This design was run with a modified .lib file in place of the original IHP SG13G2 PDK's. Gate delays, capacitances and power were changed (see the excerpt below), so these are not the results of the original IHP SG13G2. The PDK's .lef, .gds and wire RC files are unchanged.

--- src/rtl/spi_reg_controller.sv ---
// Frame-level SPI command decoder: opcode/address/data frames to register bank.
// Optional read timeout logic is enabled by defining SPI_REG_CTRL_TIMEOUT_EN.
module spi_reg_controller #(
    parameter int unsigned RD_TIMEOUT = 255,
    parameter logic [3:0]  STATUS_SIG = 4'h5
) (
    input  logic       clk,
    input  logic       reset_n,
    input  logic       cs,
    input  logic [7:0] mosi_byte,
    input  logic       data_ready,
    output logic       enable,
    output logic [7:0] miso_byte,
    output logic [7:0] reg_addr,
    output logic [7:0] reg_wr_data,
    output logic       reg_wr_en,
    output logic       reg_rd_en,
    input  logic [7:0] reg_rd_data,
    input  logic       reg_rd_valid
);

    typedef enum logic [2:0] {
        S_IDLE, S_OPCODE, S_ADDR, S_WDATA, S_RD_WAIT, S_DISCARD
    } state_t;

    state_t     r_state;
    state_t     w_next;
    logic       r_cs_s1, r_cs_s2, r_cs_q;
    logic       w_cs_fall, w_cs_rise;
    logic       r_is_read, r_status_req;
    logic       r_err_op, r_err_to, r_err_short;
    logic [7:0] r_resp, r_addr, r_wr_data;
    logic       r_wr_en, r_rd_en, r_enable;
    logic       w_set_err_op, w_set_err_short, w_status_set;
    logic       w_status_load, w_ld_addr, w_wr, w_rd;
    logic       w_in_wait, w_to_hit, w_to_fire;
    logic [7:0] w_status;

    assign w_cs_fall = r_cs_q & ~r_cs_s2;
    assign w_cs_rise = ~r_cs_q & r_cs_s2;
    assign w_in_wait = (r_state == S_RD_WAIT);
    assign w_to_fire = w_in_wait & w_to_hit & ~reg_rd_valid;
    assign w_status  = {w_in_wait, r_err_op, r_err_to, r_err_short, STATUS_SIG};

`ifdef SPI_REG_CTRL_TIMEOUT_EN
    logic [15:0] r_to_cnt;

    assign w_to_hit = (r_to_cnt == 16'(RD_TIMEOUT));

    always_ff @(posedge clk) begin
        if (!reset_n || !w_in_wait) begin
            r_to_cnt <= 16'h0000;
        end else begin
            r_to_cnt <= r_to_cnt + 16'h0001;
        end
    end
`else
    // No counter in this build: a read waits for reg_rd_valid indefinitely.
    assign w_to_hit = 1'b0 && (RD_TIMEOUT != 0);
`endif

    always_comb begin
        w_next          = r_state;
        w_set_err_op    = 1'b0;
        w_set_err_short = 1'b0;
        w_status_set    = 1'b0;
        w_status_load   = 1'b0;
        w_ld_addr       = 1'b0;
        w_wr            = 1'b0;
        w_rd            = 1'b0;
        unique case (r_state)
            S_IDLE: begin
                if (w_cs_fall) w_next = S_OPCODE;
            end
            S_OPCODE: begin
                if (data_ready) begin
                    w_next       = (mosi_byte inside {8'h01, 8'h02}) ? S_ADDR : S_DISCARD;
                    w_set_err_op = (mosi_byte > 8'h03);
                    w_status_set = (mosi_byte == 8'h03);
                end
                // A same-cycle byte is decoded before the frame end is applied.
                if (w_cs_rise) begin
                    w_next          = S_IDLE;
                    w_set_err_short = !data_ready || (mosi_byte inside {8'h01, 8'h02});
                    w_status_load   = data_ready && (mosi_byte == 8'h03);
                end
            end
            S_ADDR: begin
                if (data_ready) begin
                    w_ld_addr = 1'b1;
                    w_rd      = r_is_read;
                    w_next    = r_is_read ? S_RD_WAIT : S_WDATA;
                end
                if (w_cs_rise && !(data_ready && r_is_read)) begin
                    w_next          = S_IDLE;
                    w_set_err_short = !data_ready;
                end
            end
            S_WDATA: begin
                w_wr = data_ready;
                if (w_cs_rise) w_next = S_IDLE;
            end
            S_RD_WAIT: begin
                if (reg_rd_valid || w_to_hit) begin
                    w_next = r_cs_s2 ? S_IDLE : S_DISCARD;
                end
            end
            S_DISCARD: begin
                if (w_cs_rise) begin
                    w_next        = S_IDLE;
                    w_status_load = r_status_req;
                end
            end
            default: w_next = S_IDLE;
        endcase
    end

    always_ff @(posedge clk) begin
        if (!reset_n) begin
            r_state      <= S_IDLE;
            r_cs_s1      <= 1'b1;
            r_cs_s2      <= 1'b1;
            r_cs_q       <= 1'b1;
            r_is_read    <= 1'b0;
            r_status_req <= 1'b0;
            r_err_op     <= 1'b0;
            r_err_to     <= 1'b0;
            r_err_short  <= 1'b0;
            r_resp       <= 8'h00;
            r_addr       <= 8'h00;
            r_wr_data    <= 8'h00;
            r_wr_en      <= 1'b0;
            r_rd_en      <= 1'b0;
            r_enable     <= 1'b0;
        end else begin
            r_state  <= w_next;
            r_cs_s1  <= cs;
            r_cs_s2  <= r_cs_s1;
            r_cs_q   <= r_cs_s2;
            r_enable <= (w_next != S_RD_WAIT);
            r_wr_en  <= w_wr;
            r_rd_en  <= w_rd;
            if (r_state == S_OPCODE && data_ready) r_is_read <= (mosi_byte == 8'h02);
            if (r_state == S_IDLE || w_status_load) begin
                r_status_req <= 1'b0;
            end else if (w_status_set) begin
                r_status_req <= 1'b1;
            end
            if (w_wr) r_wr_data <= mosi_byte;
            // Address advances the cycle after each write strobe.
            if (w_ld_addr) begin
                r_addr <= mosi_byte;
            end else if (r_wr_en) begin
                r_addr <= r_addr + 8'h01;
            end
            if (w_in_wait && reg_rd_valid) begin
                r_resp <= reg_rd_data;
            end else if (w_to_fire) begin
                r_resp <= 8'hFF;
            end else if (w_status_load) begin
                r_resp <= w_status;
            end
            r_err_op    <= (r_err_op & ~w_status_load) | w_set_err_op;
            r_err_to    <= (r_err_to & ~w_status_load) | w_to_fire;
            r_err_short <= (r_err_short & ~w_status_load) | w_set_err_short;
        end
    end

    assign enable      = r_enable;
    assign miso_byte   = r_resp;
    assign reg_addr    = r_addr;
    assign reg_wr_data = r_wr_data;
    assign reg_wr_en   = r_wr_en;
    assign reg_rd_en   = r_rd_en;

endmodule

--- config.mk ---
export PLATFORM = ihp-sg13g2
export DESIGN_NAME = spi_reg_controller
export DESIGN_NICKNAME = d
export VERILOG_FILES = /design/src/rtl/spi_reg_controller.sv
export SDC_FILE = /design/constraint.sdc
export NUM_CORES = 1
export LEC_CHECK = 0
export ABC_AREA = 1
export BUFFER_PORTS_ARGS = -buffer_cell sg13g2_buf_2
export CAP_MARGIN = 20
export CORE_ASPECT_RATIO = 1.2
export CORE_UTILIZATION = 45
export CTS_BUF_LIST = sg13g2_buf_4
export CTS_CLUSTER_SIZE = 8
export DETAILED_ROUTE_END_ITERATION = 8
export LIB_FILES = /design/modified/sg13g2_stdcell_typ_1p20V_25C.lib
export MAX_ROUTING_LAYER = Metal4
export PLACE_DENSITY = 0.78
export SLEW_MARGIN = 40
export SYNTH_ARGS = -nofsm -noshare
export SYNTH_HDL_FRONTEND = slang
export SYNTH_SLANG_ARGS = --single-unit
--- constraint.sdc ---
create_clock -name clk -period 0.8 [get_ports clk]
set_input_delay 0 -clock clk [delete_from_list [all_inputs] [get_ports clk]]
set_output_delay 0 -clock clk [all_outputs]
set_load 0.01 [all_outputs]
--- ihp-sg13g2_excerpts/config.mk ---
# Some lines of ihp-sg13g2/config.mk
# The design's config.mk overrides what is set with ?=.
export DONT_USE_CELLS += \
sg13g2_lgcp_1 \
sg13g2_sighold \
sg13g2_slgcp_1 \
sg13g2_dfrbp_2
export IO_PLACER_V ?= Metal2
export IO_PLACER_H ?= Metal3
export CORE_MARGIN ?= 17.5
export PLACE_DENSITY ?= 0.65
export MIN_ROUTING_LAYER    ?= Metal2
export MAX_ROUTING_LAYER    ?= Metal5
--- ihp-sg13g2_excerpts/tech.lef ---
# Some lines of ihp-sg13g2/lef/sg13g2_tech.lef
LAYER Metal1
  TYPE ROUTING ;
  DIRECTION HORIZONTAL ;
  PITCH 0.42 ;
  WIDTH 0.16 ;
END Metal1
LAYER Metal2
  TYPE ROUTING ;
  DIRECTION VERTICAL ;
  PITCH 0.48 ;
  WIDTH 0.20 ;
END Metal2
LAYER Metal3
  TYPE ROUTING ;
  DIRECTION HORIZONTAL ;
  PITCH 0.42 ;
  WIDTH 0.20 ;
END Metal3
LAYER Metal4
  TYPE ROUTING ;
  DIRECTION VERTICAL ;
  PITCH 0.48 ;
  WIDTH 0.20 ;
END Metal4
LAYER Metal5
  TYPE ROUTING ;
  DIRECTION HORIZONTAL ;
  PITCH 0.42 ;
  WIDTH 0.20 ;
END Metal5
# Some lines of ihp-sg13g2/lef/sg13g2_stdcell.lef
SITE CoreSite
  CLASS CORE ;
  SIZE 0.48 BY 3.78 ;
END CoreSite
--- ihp-sg13g2_excerpts/setRC.tcl ---
# Some lines of ihp-sg13g2/setRC.tcl
# kohm/um and pF/um, for estimates until the routed wires are extracted.
set_layer_rc -layer Metal2 -resistance 2.53519E-03 -capacitance 1.69121E-04
set_layer_rc -layer Metal3 -resistance 1.54329E-03 -capacitance 1.82832E-04
set_layer_rc -layer Metal4 -resistance 6.31424E-04 -capacitance 1.66454E-04
set_layer_rc -layer Metal5 -resistance 6.84051E-04 -capacitance 8.57431E-05
set_wire_rc -signal -resistance 2.07259E-03 -capacitance 1.73072E-04
set_wire_rc -clock -resistance 2.48603E-03 -capacitance 1.44812E-04
--- ihp-sg13g2_excerpts/modified/cells.lib ---
/* modified .lib (not the original values) */
/* Excerpt of the modified library that the flow read. It holds, for a selection of cell families,
   the type with the most total area after synthesis of run 1. It also covers part of the worst
   setup path after synthesis of run 1. Delay tables are given for some arcs of that path, cut to
   the rows and columns near its slews and loads. The other tables are samples, cut to their first
   index points. Other cells, attributes and tables are omitted. */
/* /design/modified/sg13g2_stdcell_typ_1p20V_25C.lib (modified) */
library (sg13g2_stdcell_typ_1p20V_25C) {
  delay_model : table_lookup;
  capacitive_load_unit (1,pf);
  leakage_power_unit : "1pW";
  time_unit : "1ns";
  voltage_unit : "1V";
  nom_voltage : 1.2;
  power_lut_template (POWER_7x7ds1) {
    variable_1 : input_transition_time;
    variable_2 : total_output_net_capacitance;
  }
  lu_table_template (TIMING_DELAY_7x7ds1) {
    variable_1 : input_net_transition;
    variable_2 : total_output_net_capacitance;
  }
  power_lut_template (passive_POWER_7x1ds1) {
    variable_1 : input_transition_time;
  }
  cell (sg13g2_a21oi_1) {
    area : 9.072;
    cell_leakage_power : 156.833;
    pin (Y) {
      direction : "output";
      function : "!((A1*A2)+B1)";
      internal_power () {
        related_pin : "B1";
        rise_power (POWER_7x7ds1) {
          index_1 ("0.0186, 0.0966");
          index_2 ("0.001, 0.0234");
          values ( \
            "0.00233707, 0.00280336", \
            "0.00227512, 0.00254401" \
          );
        }
      }
    }
    pin (A1) {
      direction : "input";
      capacitance : 0.00370712;
    }
    pin (A2) {
      direction : "input";
      capacitance : 0.00375087;
    }
    pin (B1) {
      direction : "input";
      capacitance : 0.0035403;
    }
  }
  cell (sg13g2_a21oi_2) {
    area : 14.5152;
    pin (Y) {
      direction : "output";
      function : "!((A1*A2)+B1)";
      timing () {
        related_pin : "A1";
        timing_sense : negative_unate;
        timing_type : combinational;
        cell_fall (TIMING_DELAY_7x7ds1) {
          index_1 ("0.0186, 0.0966, 0.174");
          index_2 ("0.001, 0.0468");
          values ( \
            "0.0270709, 0.100222", \
            "0.0477929, 0.131745", \
            "0.060499, 0.159367" \
          );
        }
      }
    }
    pin (A1) {
      direction : "input";
      capacitance : 0.00715004;
    }
    pin (A2) {
      direction : "input";
      capacitance : 0.00747874;
    }
    pin (B1) {
      direction : "input";
      capacitance : 0.00693734;
    }
  }
  cell (sg13g2_and3_1) {
    area : 12.7008;
    cell_leakage_power : 244.926;
    pin (X) {
      direction : "output";
      function : "(A*B*C)";
      timing () {
        related_pin : "A";
        timing_sense : positive_unate;
        timing_type : combinational;
        cell_rise (TIMING_DELAY_7x7ds1) {
          index_1 ("0.0186, 0.0966, 0.174");
          index_2 ("0.001, 0.0234, 0.039");
          values ( \
            "0.0827084, 0.152267, 0.192713", \
            "0.111964, 0.181993, 0.222703", \
            "0.133261, 0.204702, 0.245433" \
          );
        }
      }
    }
    pin (A) {
      direction : "input";
      capacitance : 0.00235822;
    }
    pin (B) {
      direction : "input";
      capacitance : 0.0023384;
    }
    pin (C) {
      direction : "input";
      capacitance : 0.00234591;
    }
  }
  cell (sg13g2_buf_8) {
    area : 23.5872;
    cell_leakage_power : 581.86;
    pin (X) {
      direction : "output";
      function : "A";
      timing () {
        related_pin : "A";
        timing_sense : positive_unate;
        timing_type : combinational;
        cell_rise (TIMING_DELAY_7x7ds1) {
          index_1 ("0.0186, 0.0966");
          index_2 ("0.001, 0.1872");
          values ( \
            "0.0564291, 0.129998", \
            "0.0946153, 0.169372" \
          );
        }
      }
    }
    pin (A) {
      direction : "input";
      capacitance : 0.00856578;
    }
  }
  cell (sg13g2_dfrbpq_1) {
    area : 48.9888;
    cell_leakage_power : 546.252;
    pin (Q) {
      direction : "output";
      function : "IQ";
      timing () {
        related_pin : "CLK";
        timing_sense : non_unate;
        timing_type : rising_edge;
        cell_rise (TIMING_DELAY_7x7ds1) {
          index_1 ("0.0186, 0.0966");
          index_2 ("0.0234, 0.039, 0.0648");
          values ( \
            "0.144011, 0.172167, 0.218882", \
            "0.168806, 0.197037, 0.24352" \
          );
        }
      }
    }
    pin (CLK) {
      direction : "input";
      capacitance : 0.00357289;
      internal_power () {
        rise_power (passive_POWER_7x1ds1) {
          index_1 ("0.0186, 0.0966, 0.174");
          values ( \
            "0.00983165, 0.00948784, 0.00951134" \
          );
        }
      }
    }
    pin (D) {
      direction : "input";
      capacitance : 0.00183131;
    }
    pin (RESET_B) {
      direction : "input";
      capacitance : 0.00656179;
    }
    ff (IQ,IQN) {
      clear : "RESET_B'";
      clocked_on : "CLK";
      next_state : "D";
    }
  }
  cell (sg13g2_inv_1) {
    area : 5.4432;
    cell_leakage_power : 85.0543;
    pin (Y) {
      direction : "output";
      function : "!(A)";
    }
    pin (A) {
      direction : "input";
      capacitance : 0.00306817;
    }
  }
  cell (sg13g2_inv_4) {
    area : 10.8864;
    pin (Y) {
      direction : "output";
      function : "!(A)";
      timing () {
        related_pin : "A";
        timing_sense : negative_unate;
        timing_type : combinational;
        cell_rise (TIMING_DELAY_7x7ds1) {
          index_1 ("0.0966, 0.174");
          index_2 ("0.001, 0.0936, 0.156");
          values ( \
            "0.0223675, 0.0913133, 0.123775", \
            "0.027339, 0.115445, 0.151808" \
          );
        }
      }
    }
    pin (A) {
      direction : "input";
      capacitance : 0.0120066;
    }
  }
  cell (sg13g2_nand2_1) {
    area : 7.2576;
    cell_leakage_power : 82.8705;
    pin (Y) {
      direction : "output";
      function : "!(A*B)";
    }
    pin (A) {
      direction : "input";
      capacitance : 0.0024819;
    }
    pin (B) {
      direction : "input";
      capacitance : 0.00256118;
    }
  }
  cell (sg13g2_nand2_2) {
    area : 10.8864;
    pin (Y) {
      direction : "output";
      function : "!(A*B)";
      timing () {
        related_pin : "A";
        timing_sense : negative_unate;
        timing_type : combinational;
        cell_fall (TIMING_DELAY_7x7ds1) {
          index_1 ("0.0186, 0.0966");
          index_2 ("0.001, 0.0468, 0.078");
          values ( \
            "0.026371, 0.122063, 0.185236", \
            "0.046231, 0.161391, 0.225331" \
          );
        }
      }
    }
    pin (A) {
      direction : "input";
      capacitance : 0.00480879;
    }
    pin (B) {
      direction : "input";
      capacitance : 0.00491329;
    }
  }
  cell (sg13g2_nor2_1) {
    area : 7.2576;
    cell_leakage_power : 102.825;
    pin (Y) {
      direction : "output";
      function : "!(A+B)";
      internal_power () {
        related_pin : "B";
        rise_power (POWER_7x7ds1) {
          index_1 ("0.0186, 0.0966, 0.174");
          index_2 ("0.001, 0.0234");
          values ( \
            "0.0025335, 0.00300736", \
            "0.00243888, 0.00272008", \
            "0.00261365, 0.00269499" \
          );
        }
      }
    }
    pin (A) {
      direction : "input";
      capacitance : 0.00288865;
    }
    pin (B) {
      direction : "input";
      capacitance : 0.00277311;
    }
  }
  cell (sg13g2_nor3_2) {
    area : 16.3296;
    pin (Y) {
      direction : "output";
      function : "!(A+B+C)";
      timing () {
        related_pin : "C";
        timing_sense : negative_unate;
        timing_type : combinational;
        cell_rise (TIMING_DELAY_7x7ds1) {
          index_1 ("0.0186, 0.0966");
          index_2 ("0.001, 0.0468");
          values ( \
            "0.0314826, 0.172398", \
            "0.0472786, 0.192331" \
          );
        }
      }
    }
    pin (A) {
      direction : "input";
      capacitance : 0.00547171;
    }
    pin (B) {
      direction : "input";
      capacitance : 0.00546421;
    }
    pin (C) {
      direction : "input";
      capacitance : 0.00529326;
    }
  }
  cell (sg13g2_o21ai_1) {
    area : 9.072;
    cell_leakage_power : 110.177;
    pin (Y) {
      direction : "output";
      function : "!((A1+A2)*B1)";
      timing () {
        related_pin : "A1";
        timing_sense : negative_unate;
        timing_type : combinational;
        cell_rise (TIMING_DELAY_7x7ds1) {
          index_1 ("0.0186, 0.0966, 0.174");
          index_2 ("0.001, 0.0234");
          values ( \
            "0.043447, 0.145358", \
            "0.0619764, 0.166421", \
            "0.0740246, 0.184447" \
          );
        }
      }
    }
    pin (A1) {
      direction : "input";
      capacitance : 0.0030344;
    }
    pin (A2) {
      direction : "input";
      capacitance : 0.00300654;
    }
    pin (B1) {
      direction : "input";
      capacitance : 0.00288867;
    }
  }
  cell (sg13g2_tiehi) {
    area : 7.2576;
    cell_leakage_power : 57.4854;
    pin (L_HI) {
      direction : "output";
      function : "1";
    }
  }
  cell (sg13g2_xnor2_1) {
    area : 14.5152;
    cell_leakage_power : 274.621;
    pin (Y) {
      direction : "output";
      function : "!(A^B)";
      timing () {
        related_pin : "A";
        timing_sense : non_unate;
        timing_type : combinational;
        cell_rise (TIMING_DELAY_7x7ds1) {
          index_1 ("0.0186, 0.0966");
          index_2 ("0.001, 0.0234");
          values ( \
            "0.0429729, 0.147268", \
            "0.0647309, 0.172681" \
          );
        }
      }
    }
    pin (A) {
      direction : "input";
      capacitance : 0.00674615;
    }
    pin (B) {
      direction : "input";
      capacitance : 0.00610597;
    }
  }
}
# results with the modified .lib
==> Word-level counts from Yosys, hierarchy flattened <==
Index checks and enable logic that the tools add are counted.
{ "totals": {"register_bits": 38, "inputBits": 21, "output_inout_bits": 27} }
{ "classes": {"addsub": 1, "n_lt_le_gt_ge": 1, "n_eq_ne": 9, "muxes": 28, "n_bitwise": 11, "n_reduce_logical": 16} }
{ "ops": {"columns": ["cell", "count"], "rows": [
  ["2-to-1 mux 8 bit", 4],
  ["2-to-1 mux 3 bit", 10],
  ["== test 8 x 2 -> 1 bit, second input constant", 2],
  ["one-hot mux 3 bit (5 select lines)", 1],
  ["2-to-1 mux 1 bit", 11],
  ["adder 8 x 1 -> 8 bit, second input constant", 1],
  ["== test 8 x 1 -> 1 bit, second input constant", 1],
  ["> comparator 8 x 2 -> 1 bit, second input constant", 1],
  ["== test 3 x 2 -> 1 bit, second input constant", 2],
  ["== test 3 bit, second input constant", 2],
  ["nonzero test 2 bit", 3],
  ["AND 1 bit", 5],
  ["logical AND 1 bit", 5],
  ["inverter 1 bit", 4],
  ["one-hot mux 1 bit (2 select lines)", 2],
  ["OR reduction 2 bit", 2],
  ["== test 3 x 1 -> 1 bit, second input constant", 1],
  ["zero test 3 bit", 1],
  ["inequality test 3 bit, second input constant", 1],
  ["AND reduction 3 bit", 1],
  ["zero test 1 bit", 2],
  ["logical OR 1 bit", 2],
  ["bitwise OR 1 bit", 2]
]} }

==> Longest topological paths before layout <==
Gate-level depths: netlist of run 1.
{ "logic_depth": {"word_depth": 7, "mapped_depth": 11, "ltp_nobuf": 11} }

==> Least setup slack after synthesis of run 1 <==
OpenSTA, ideal clock, no wires.
{ "synth_path": {"path_type": "register -> register", "startpoint": "reg r_state[1]", "endpoint": "reg r_addr[0], in the netlist reg_addr[0]", "t_arrival_ns": 0.571, "slack_ns": 0.152, "stages_incl_launch_ff": 9, "path_buffers": 0, "period_less_slack_ns": 0.648, "path_cell_list": "dfrbpq_1 -> inv_4 -> nor3_2 -> nand2_2 -> inv_4 -> a21oi_1 -> nor2b_1 -> inv_2 -> a21oi_2"} }
{ "synth_via": {"elab_chain_cells": 3} }
{ "synth_rtl": {"columns": ["item", "line", "rtl"], "rows": [
  ["start, declared", "26", "state_t r_state;"],
  ["start signal, assigned", "136", "r_state <= w_next;"],
  ["== test 3 x 2 -> 1 bit (*)", "71", "unique case (r_state)"],
  ["2-to-1 mux 1 bit (*)", "71", null],
  ["2-to-1 mux 8 bit or nonzero test 2 bit (tied branches)", null, null],
  ["end signal, assigned", "152", "r_addr <= mosi_byte;"],
  ["end signal, assigned", "154", "r_addr <= r_addr + 8'h01;"],
  ["end, declared", "32", "logic [7:0] r_resp, r_addr, r_wr_data;"]
]} }
Every way passes the cells marked *; elsewhere a longest branch is shown, timed or not.
A chain may end at the register's enable or synchronous reset.

==> Worst setup path in the final report of run 1 <==
{ "layout_path": {"startpoint": "in mosi_byte[5]", "endpoint": "reg r_resp[4], in the netlist miso_byte[4]"} }
{ "layout_via": {"elab_chain_cells": 5} }
{ "layout_rtl": {"columns": ["item", "line", "rtl"], "rows": [
  ["start, declared", "10", "input logic [7:0] mosi_byte,"],
  ["== test 8 x 2 -> 1 bit", "85", "w_status_load = data_ready && (mosi_byte == 8'h03);"],
  ["logical AND 1 bit", "85", null],
  ["2-to-1 mux 1 bit", "82", "if (w_cs_rise) begin"],
  ["one-hot mux 1 bit (2 select lines)", "71", null],
  ["nonzero test 2 bit (no source line)", null, null],
  ["end signal, assigned", "157", "r_resp <= reg_rd_data;"],
  ["end signal, assigned", "161", "r_resp <= w_status;"],
  ["end, declared", "32", null]
]} }
Every way passes these cells.

==> The excerpt's cells in the synthesized netlist of run 1 <==
{ "synth_cells_by_type": {"columns": ["cell", "count", "area_um2"], "rows": [
  ["dfrbpq_1", 38, 1861.6],
  ["nor2_1", 53, 384.7],
  ["a21oi_1", 26, 235.9],
  ["inv_1", 40, 217.7],
  ["o21ai_1", 24, 217.7],
  ["nand2_1", 14, 101.6],
  ["nor3_2", 5, 81.6],
  ["xnor2_1", 3, 43.5],
  ["nand2_2", 3, 32.7],
  ["buf_8", 1, 23.6],
  ["inv_4", 2, 21.8],
  ["a21oi_2", 1, 14.5],
  ["and3_1", 1, 12.7],
  ["tiehi", 1, 7.3],
  ["types not in the excerpt (13)", 50, 486.2],
  ["all cells", 262, 3743.1]
]} }

==> Slew, load and delay along the worst setup path after synthesis of run 1 <==
OpenSTA, ideal clock, no wires.
{ "synth_launch": {"path_type": "register -> register", "launch_clock_arrival_ns": 0.0000} }
{ "synth_arcs": {"columns": ["cell", "pins", "edges", "in_slew_ns", "fanout", "output_load_pF", "arc_delay_ns"], "rows": [
  ["dfrbpq_1", "CLK to Q", "rise to rise", 0.0000, 8, 0.0372, 0.1629],
  ["inv_4", "A to Y", "rise to fall", 0.1028, 2, 0.0078, 0.0281],
  ["nor3_2", "C to Y", "fall to rise", 0.0188, 4, 0.0142, 0.0721],
  ["nand2_2", "A to Y", "rise to fall", 0.0856, 9, 0.0352, 0.1273],
  ["inv_4", "A to Y", "fall to rise", 0.1139, 9, 0.0300, 0.0464],
  ["a21oi_1", "B1 to Y", "rise to fall", 0.0383, 2, 0.0057, 0.0301],
  ["nor2b_1", "B_N to Y", "fall to fall", 0.0454, 1, 0.0060, 0.0561],
  ["inv_2", "A to Y", "fall to rise", 0.0226, 1, 0.0071, 0.0199],
  ["a21oi_2", "A1 to Y", "rise to fall", 0.0163, 1, 0.0018, 0.0278]
]} }
{ "synth_capture": {"t_arrival_ns": 0.5707, "required_ns": 0.7229, "slack_ns": 0.1522} }

# results with the modified .lib
==> impl_metrics.json, run 1 <==
{
  "min_to": "r_state[0]",
  "yosys.area.top_type": "dfrbpq_1",
  "die-height_microns": 134.9,
  "maxCapViolCount": 0,
  "core-area_sq_mm": 0.008114,
  "end_kind": "register",
  "globalplace.congestion": 0.5604,
  "crit_fanout": 5,
  "r2r_start": "r_cs_s2",
  "first_global_vias": 1975,
  "ios": 48,
  "io_buffer_count": 47,
  "switching_power_mw": 0.6614,
  "synth_area_leaders": "dfrbpq_1, nor2_1, a21oi_1",
  "cts_tree": "done",
  "worstPathRequired_ps": 960,
  "syn_to_final_growth_pct": 33.49,
  "avgSynthCellArea_sq_um": 14.29,
  "cts_max_path_buffers": 2,
  "synthFlopType": "dfrbpq_1",
  "start_kind": "input pin",
  "dr.pass1.iters": 4,
  "pwr-share-seq": 0.646,
  "report.power.total_mw": 3.580,
  "p_leak_nw": 217.9,
  "finalCritPeriodShare": 0.9979,
  "drc": 0,
  "sw_frac_of_total": 0.1848,
  "cts_max_level": 3,
  "slew_viol_final": 0,
  "setup_viol": 0,
  "netlist_area_sq_mm": 0.003743,
  "worst_hold_slack_ps": 23.56,
  "detail-route-antenna-nets": 0,
  "grt_use_total": 0.09903,
  "outcome": "completed",
  "grt_max_degree": 9,
  "finalCriticalPeriod_ps": 798.3,
  "grt_pass1_wl_mm": 12.23,
  "wl_per_cell_microns": 20.33,
  "diodes": 0,
  "reg2reg_depth": 10,
  "synth-seq-area-share": 0.4973,
  "initial_core_util": 0.4613,
  "dp_hpwl_mm": 5.904,
  "grt-ovfl-total": 0,
  "hp-start": "data_ready",
  "r2r-end": "miso_byte[4]",
  "yosys-top-cells-count": "nor2_1, inv_1, dfrbpq_1",
  "dieArea_sq_mm": 0.01595,
  "nets": 405,
  "antenna_found_initial": 0,
  "rsz0062_at_grt": "true",
  "max_freq_ghz": 1.253,
  "r2r_slack_ps": 60,
  "drive_gt1_frac": 0.2318,
  "hold_depth": 3,
  "relSlewSlack": 0.9420,
  "critPathKind": "in -> reg",
  "synth_cell_types": 27,
  "drt-total-wl_mm": 7.808,
  "dr_total_vias": 2005,
  "clkPwrFrac": 0.273,
  "hold_class": "in -> reg",
  "power_density_mw_per_mm2": 716.4,
  "cts.root.buffer_cell": "buf_4",
  "worst_slew_pin_slew_ps": 145.4,
  "drt_iter0_markers": 147,
  "clk_pin_slew_worst_paths_ps": 50,
  "cts_buffers": 9,
  "cts_num_sinks": 38,
  "synth_top_area_share": 0.4973,
  "clk_latency_ps": 230,
  "ys_seq_elements": 38,
  "ys_warn_count": 1,
  "combPwrFrac": 0.081,
  "hold_viol_final": 0,
  "rows": 26,
  "vdd_drop_max_mv": 6.243,
  "tap_cells": 0,
  "die_w_microns": 118.3,
  "yosysMostFrequentCell": "nor2_1",
  "viasPerCell": 5.221,
  "finClkSkew_ps": 4.490,
  "internal_power_mw": 2.918,
  "drv_fanout": 0,
  "synth_cells": 262,
  "crit_arrival_ps": 960
}
-- layout by cell type, fill, tap and decap left out, types with 5 or more instances in the layout --
| cell type | count |
|---|---|
| nand2_1 | 13 |
| nor2_1 | 52 |
| dfrbpq_1 | 36 |
| nor2b_1 | 11 |
| buf_1 | 7 |
| inv_1 | 40 |
| buf_4 | 13 |
| nor3_1 | 13 |
| nor2_2 | 7 |
| nor3_2 | 5 |
| buf_2 | 49 |
| dlygate4sd3_1 | 20 |
| o21ai_1 | 24 |
| tiehi | 38 |
| a21oi_1 | 26 |
-- metal layers --
metal | routed length [microns] | GRT usage | part of all wire
Metal2 | 4740 | 0.2164 | 0.61
Metal3 | 2776 | 0.08545 | 0.36
Metal4 | 291 | 0 | 0.037
Metal5 | 0 | - | 0
-- timing repair --
action / CTS / global route
endpoints found under the hold margin: 27 / 1
setup endpoints to repair: 0 / 19
setup buffers: 0 / 2
resized for setup: 0 / 5
hold buffers: 19 / 1
-- metrics by stage --
| stage | utilization | instance area [sq um] | TNS, ps | setup WS [ps] | instances |
|---|---|---|---|---|---|
| global route | 0.6158 | 4997 | -162.2 | -42.97 | 384 |
| floorplan | - | 4012 | 0 | 152.2 | 299 |
| global placement | 0.5537 | 4492 | 0 | 71.56 | 352 |
| detailed placement | 0.5537 | 4492 | 0 | 46.09 | 352 |
| finish | 0.6158 | 4997 | 0 | 1.664 | 384 |
| CTS | 0.6116 | 4962 | 0 | 2.646 | 382 |
-- worst max-delay path by stage --
stage                            start           end  cells after the start
after floorplan             r_state[1]   reg_addr[0]                      8
after global placement      r_state[2]  miso_byte[4]                     10
after global routing      mosi_byte[7]        enable                     13
after detailed placement    r_state[1]   reg_addr[3]                      6
final                     mosi_byte[5]  miso_byte[4]                     11
after CTS                 mosi_byte[3]        enable                     13
-- worst max-delay path, stage by stage --
cell and delay [ps]:
dlygate4sd3_1 370, buf_2 90, nor2_1 40, nand2_1 70
nor2_2 60, a21oi_1 80, nor2_2 80, buf_1 90
nor3_1 20, nor2_1 40, nor2_1 20
-- sequential cells by signal, summed over array words and instances, names as in the netlist, 3 cells and up --
signal       cells
reg_addr         8
miso_byte        8
r_state          3
reg_wr_data      8
-- cell families (layout without fill, tap and decap cells) --
kind of cell,after synthesis,after routing,synth area share
flip-flops,38,38,0.4973
AND/OR/NAND/NOR,114,114,0.2622
XOR/XNOR,3,3,0.01163
other,1,38,0.001939
buffers and inverters,51,136,0.08774
AO/OA/AOI/OAI,55,55,0.1391
-- layout make-up --
class | instances | area (sq um)
Multi-Input combinational cell | 172 | 1553
Clock buffer | 11 | 159.7
Fill cell | 457 | 3117
Tie cell | 38 | 275.8
Sequential cell | 38 | 1865
Timing Repair Buffer | 79 | 874.5
Inverter | 46 | 268.5
-- power groups by stage --
| stage | combinational (mW) | clock, mW | sequential, mW |
|---|---|---|---|
| 2_1_floorplan | 0.133 | 0 | 2.34 |
| 4_1_cts | 0.285 | 1.01 | 2.31 |
| 3_3_place_gp | 0.223 | 0 | 2.34 |
| 3_5_place_dp | 0.228 | 0 | 2.34 |
| 6_report | 0.291 | 0.977 | 2.31 |
| 5_1_grt | 0.322 | 1.10 | 2.31 |
Power figures use the tool's default switching activity.
==> run 2, diff against run 1 <==
Settings changed: SETUP_SLACK_MARGIN set to 0.02.
# results with the modified .lib
==> run 2 against run 1 <==
Against the previous run: total power grew 0.50%; clock power is 1% higher; clock skew rose by 2.0 ps; sequential power about the same; worst setup slack improved by 48 ps; global-route usage rose by 0.054 points; final cell count increased by 1.3%; fmax up 6.5%; critical endpoint unchanged; largest power group unchanged; highest routed layer unchanged.
==> impl_metrics.json, run 2 (synthesis gave the netlist of run 1 again) <==
{
  "ios": 48,
  "viasPerCell": 5.170,
  "hold_class": "in -> reg",
  "drt-total-wl_mm": 7.838,
  "hold_viol_final": 0,
  "cts_max_level": 3,
  "worstPathRequired_ps": 960,
  "dr.pass1.iters": 4,
  "min_to": "r_is_read",
  "grt_pass1_wl_mm": 12.34,
  "slew_viol_final": 0,
  "start_kind": "input pin",
  "drive_gt1_frac": 0.2365,
  "rsz0062_at_grt": "true",
  "dp_hpwl_mm": 5.904,
  "layout_commonest_cell": "nor2_1",
  "drv_fanout": 0,
  "r2r_slack_ps": 60,
  "grt-ovfl-total": 0,
  "end_kind": "register",
  "relSlewSlack": 0.9403,
  "finalCriticalPeriod_ps": 749.9,
  "clk_latency_ps": 230,
  "grt_use_metal4": 0,
  "post-route-util": 0.6225,
  "tap_cells": 0,
  "metal4WireLength_microns": 276,
  "hold_depth": 6,
  "hp-start": "mosi_byte[7]",
  "setup_ws_ps": 50.11,
  "cts_max_path_buffers": 2,
  "wl_metal3_mm": 2.744,
  "placed_cells": 352,
  "max_freq_ghz": 1.334,
  "cts_tree": "done",
  "antenna_found_initial": 0,
  "r2r-end": "reg_addr[3]",
  "wl_per_cell_microns": 20.15,
  "power_density_mw_per_mm2": 712.2,
  "diodes": 0,
  "core-area_sq_mm": 0.008114,
  "final_cells": 389,
  "syn_to_final_growth_pct": 34.95,
  "worst_slew_pin_slew_ps": 149.7,
  "crit_arrival_ps": 910,
  "maxCapViolCount": 0,
  "cts_buffers": 9,
  "p_leak_nw": 217.3,
  "initial_core_util": 0.4613,
  "r2r_start": "r_state[1]",
  "reg2reg_depth": 6,
  "fillers": 444,
  "vdd_drop_max_mv": 6.239,
  "drt_iter0_markers": 120,
  "use_metal2": 0.2174,
  "dieArea_sq_mm": 0.01595,
  "dr_total_vias": 2011,
  "layout_common_cells": "nor2_1, buf_2, inv_1",
  "finalSetupTns_ps": 0,
  "nets": 410,
  "clk_pin_slew_worst_paths_ps": 40,
  "finalCritPeriodShare": 0.9374,
  "globalplace.congestion": 0.5604,
  "first_global_vias": 1986,
  "drc": 0,
  "cts.root.buffer_cell": "buf_4",
  "rows": 26,
  "io_buffer_count": 47,
  "die-height_microns": 134.9,
  "grt.busiest_layer": "Metal2",
  "setup_viol": 0,
  "grt_use_total": 0.09957,
  "critPathKind": "in -> reg",
  "die_w_microns": 118.3,
  "metal2_length_mm": 4.817,
  "dp_slack_ps": 46.09,
  "detail-route-antenna-nets": 0,
  "cts_num_sinks": 38,
  "grtUsagemetal3": 0.08613,
  "report.power.total_mw": 3.598,
  "grt_max_degree": 9,
  "finClkSkew_ps": 6.484,
  "outcome": "completed",
  "crit_fanout": 5
}
[run 2: cell types whose count changed in the layout (fill, tap and decap cells not counted)]
cell           change
buf_1              +3
nor2_1             -1
dlygate4sd3_1      +1
nand2_2            +1
nor2_2             +1
nand2_1            -1
buf_2              +1
[run 2: what timing repair did]
item                       4_1_cts  5_1_grt
hold buffers                    20        1
setup buffers                    0        6
hold endpoints to repair        27        2
resized for setup                0        7
setup endpoints to repair        0       24
[run 2: cell type report]
class / instances / area [sq um] / share of cell area
Sequential cell: 38 / 1865 / 0.3693
Tie cell: 38 / 275.8 / 0.05460
Timing Repair Buffer: 84 / 921.7 / 0.1825
Multi-Input combinational cell: 172 / 1560 / 0.3089
Clock buffer: 11 / 159.7 / 0.03161
Inverter: 46 / 268.5 / 0.05316
[run 2: how the worst max path moves through the flow]
stage | cells after the start | end | from | slack, ps
global route | 11 | miso_byte[4] | mosi_byte[2] | 6
global placement | 10 | miso_byte[4] | r_state[2] | 70
detailed placement | 6 | reg_addr[3] | r_state[1] | 50
finish | 11 | miso_byte[4] | mosi_byte[2] | 50
floorplan | 8 | reg_addr[0] | r_state[1] | 150
CTS | 6 | reg_addr[3] | r_state[1] | 40
[run 2: metrics by stage]
| step | instance area, sq um | hold slack, ps |
|---|---|---|
| floorplan | 4012 | 78.64 |
| global placement | 4492 | 142.4 |
| detailed placement | 4492 | 144.0 |
| CTS | 4979 | 0.8425 |
| global route | 5051 | -11.54 |
| finish | 5051 | 8.652 |
[run 2: per-layer routing]
metal | vias to the layer above | part of all wire
Metal5 | - | 0
Metal4 | 0 | 0.035
Metal3 | 62 | 0.35
Metal2 | 866 | 0.61
Metal1 | 1083 | -
[run 2: critical path: stages]
cell and delay [ps]:
buf_2 60, dlygate4sd3_1 370, nor2_1 50, nand2_2 50, nor2_2 50, a21oi_1 80
nor2_2 80, buf_1 90, nor3_1 20, nor2_1 40, nor2_1 20
[run 2: power breakdown]
| group | internal, mW | switching, mW |
|---|---|---|
| sequential | 2.30 | 0.0141 |
| clock | 0.483 | 0.506 |
| combinational | 0.143 | 0.154 |
| total | 2.92 | 0.674 |
==> run 3, diff against run 2 <==
Settings changed: CTS_BUF_LIST sg13g2_buf_4 to not set, HOLD_SLACK_MARGIN set to 0.15.
# results with the modified .lib
==> run 3 against run 2 <==
Against the previous run: the flow now finishes with violations (negative hold slack); sequential cell count unchanged; critical path depth stayed put; clock skew is 2.0 ps lower; total power shrank 0.23%; global-route usage is 0.12 points higher; die area did not move; non-clock buffer count increased by 2; highest routed layer unchanged.
==> impl_metrics.json, run 3 (synthesis gave the netlist of run 1 again) <==
{
  "grt.busiest_layer": "Metal2",
  "slew_viol_final": 0,
  "grt_pass1_wl_mm": 12.36,
  "grt_use_metal4": 0,
  "dr.pass1.iters": 4,
  "finalCriticalPeriod_ps": 761.7,
  "io_buffer_count": 47,
  "first_global_vias": 1967,
  "drt-total-wl_mm": 7.961,
  "cts_tree": "done",
  "setup_ws_ps": 38.34,
  "rows": 26,
  "max_freq_ghz": 1.313,
  "cts_max_level": 3,
  "drt_iter0_markers": 140,
  "final_cells": 391,
  "post-route-util": 0.6248,
  "maxCapViolCount": 0,
  "nets": 412,
  "cts_max_path_buffers": 2,
  "finalInstanceArea_sq_mm": 0.005069,
  "syn_to_final_growth_pct": 35.43,
  "diodes": 0,
  "finClkSkew_ps": 4.496,
  "fillers": 455,
  "dieArea_sq_mm": 0.01595,
  "start_kind": "input pin",
  "cts_buffers": 9,
  "drive_gt1_frac": 0.2327,
  "use_metal2": 0.2225,
  "dp_hpwl_mm": 5.904,
  "clk_pin_slew_worst_paths_ps": 40,
  "tap_cells": 0,
  "vdd_drop_max_mv": 5.305,
  "initial_core_util": 0.4613,
  "finalSetupTns_ps": 0,
  "crit_arrival_ps": 920,
  "wl_per_cell_microns": 20.36,
  "grtUsagemetal3": 0.08523,
  "hold_viol_final": 7,
  "place_area_sq_mm": 0.004492,
  "relSlewSlack": 0.9431,
  "drc": 0,
  "viasPerCell": 5.274,
  "die_w_microns": 118.3,
  "core-area_sq_mm": 0.008114,
  "layout_common_cells": "nor2_1, buf_2, inv_1",
  "worst_slew_pin_slew_ps": 142.7,
  "report.power.total_mw": 3.589,
  "worstPathRequired_ps": 960,
  "dr_total_vias": 2062,
  "end_kind": "register",
  "power_density_mw_per_mm2": 708.0,
  "detail-route-antenna-nets": 0,
  "grt_use_total": 0.1008,
  "grt-ovfl-total": 0,
  "drv_fanout": 0,
  "ios": 48,
  "dp_slack_ps": 46.09,
  "outcome": "finished, violations left",
  "crit_fanout": 5,
  "cts_num_sinks": 38,
  "hold_class": "in -> reg",
  "grt_max_degree": 9,
  "layout_commonest_cell": "nor2_1",
  "finalCritPeriodShare": 0.9521,
  "antenna_found_initial": 0,
  "p_leak_nw": 213.7,
  "worst_hold_slack_ps": -61.26,
  "cts.root.buffer_cell": "buf_4",
  "violations": "negative hold slack",
  "rsz0062_at_grt": "true",
  "clk_latency_ps": 230,
  "globalplace.congestion": 0.5604,
  "die-height_microns": 134.9,
  "critPathKind": "in -> reg",
  "placed_cells": 352,
  "setup_viol": 0
}
[run 3: cell count changes in the layout (fill, tap and decap cells not counted), sizes merged]
cell	previous run	this run
dlygate4sd3	21	22
buf	74	75
[run 3: worst paths after layout]
path / end / depth (start not counted) / slack, ps / from
max: miso_byte[4] / 11 / 40 / mosi_byte[6]
min: reg_wr_data[5] / 3 / -60 / mosi_byte[5]
max reg2reg: reg_addr[3] / 6 / 70 / r_state[1]
min reg2reg: r_err_to / 2 / 180 / r_err_to
[run 3: report_power, final]
group	internal (mW)	switching (mW)
Clock	0.483	0.493
Sequential	2.30	0.0140
Combinational	0.146	0.156
Total	2.93	0.663
[run 3: area by class of cell]
| type | instances | area (sq um) | share of cell area |
|---|---|---|---|
| Sequential cell | 38 | 1865 | 0.3679 |
| Multi-Input combinational cell | 172 | 1553 | 0.3064 |
| Timing Repair Buffer | 86 | 947.1 | 0.1868 |
| Tie cell | 38 | 275.8 | 0.05440 |
| Inverter | 46 | 268.5 | 0.05297 |
| Clock buffer | 11 | 159.7 | 0.03150 |
[run 3: repair_timing]
action | 4_1_cts | 5_1_grt
hold buffers | 22 | 1
setup buffers | 0 | 6
endpoints found under the setup margin | 0 | 25
hold endpoints to repair | 38 | 22
resized for setup | 0 | 5
[run 3: per-layer routing]
metal / wire length, microns / part of all wire / vias to the layer above
Metal1: - / - / 1089
Metal2: 4659 / 0.59 / 888
Metal3: 2714 / 0.34 / 85
Metal4: 586 / 0.074 / 0
Metal5: 0 / 0 / -
[run 3: critical path: stages]
cell,delay [ps]
dlygate4sd3_1,380
buf_2,90
nor2_1,40
inv_1,30
nor2_2,60
a21oi_1,80
nor2_2,80
buf_1,90
nor3_1,20
nor2_1,40
nor2_1,20
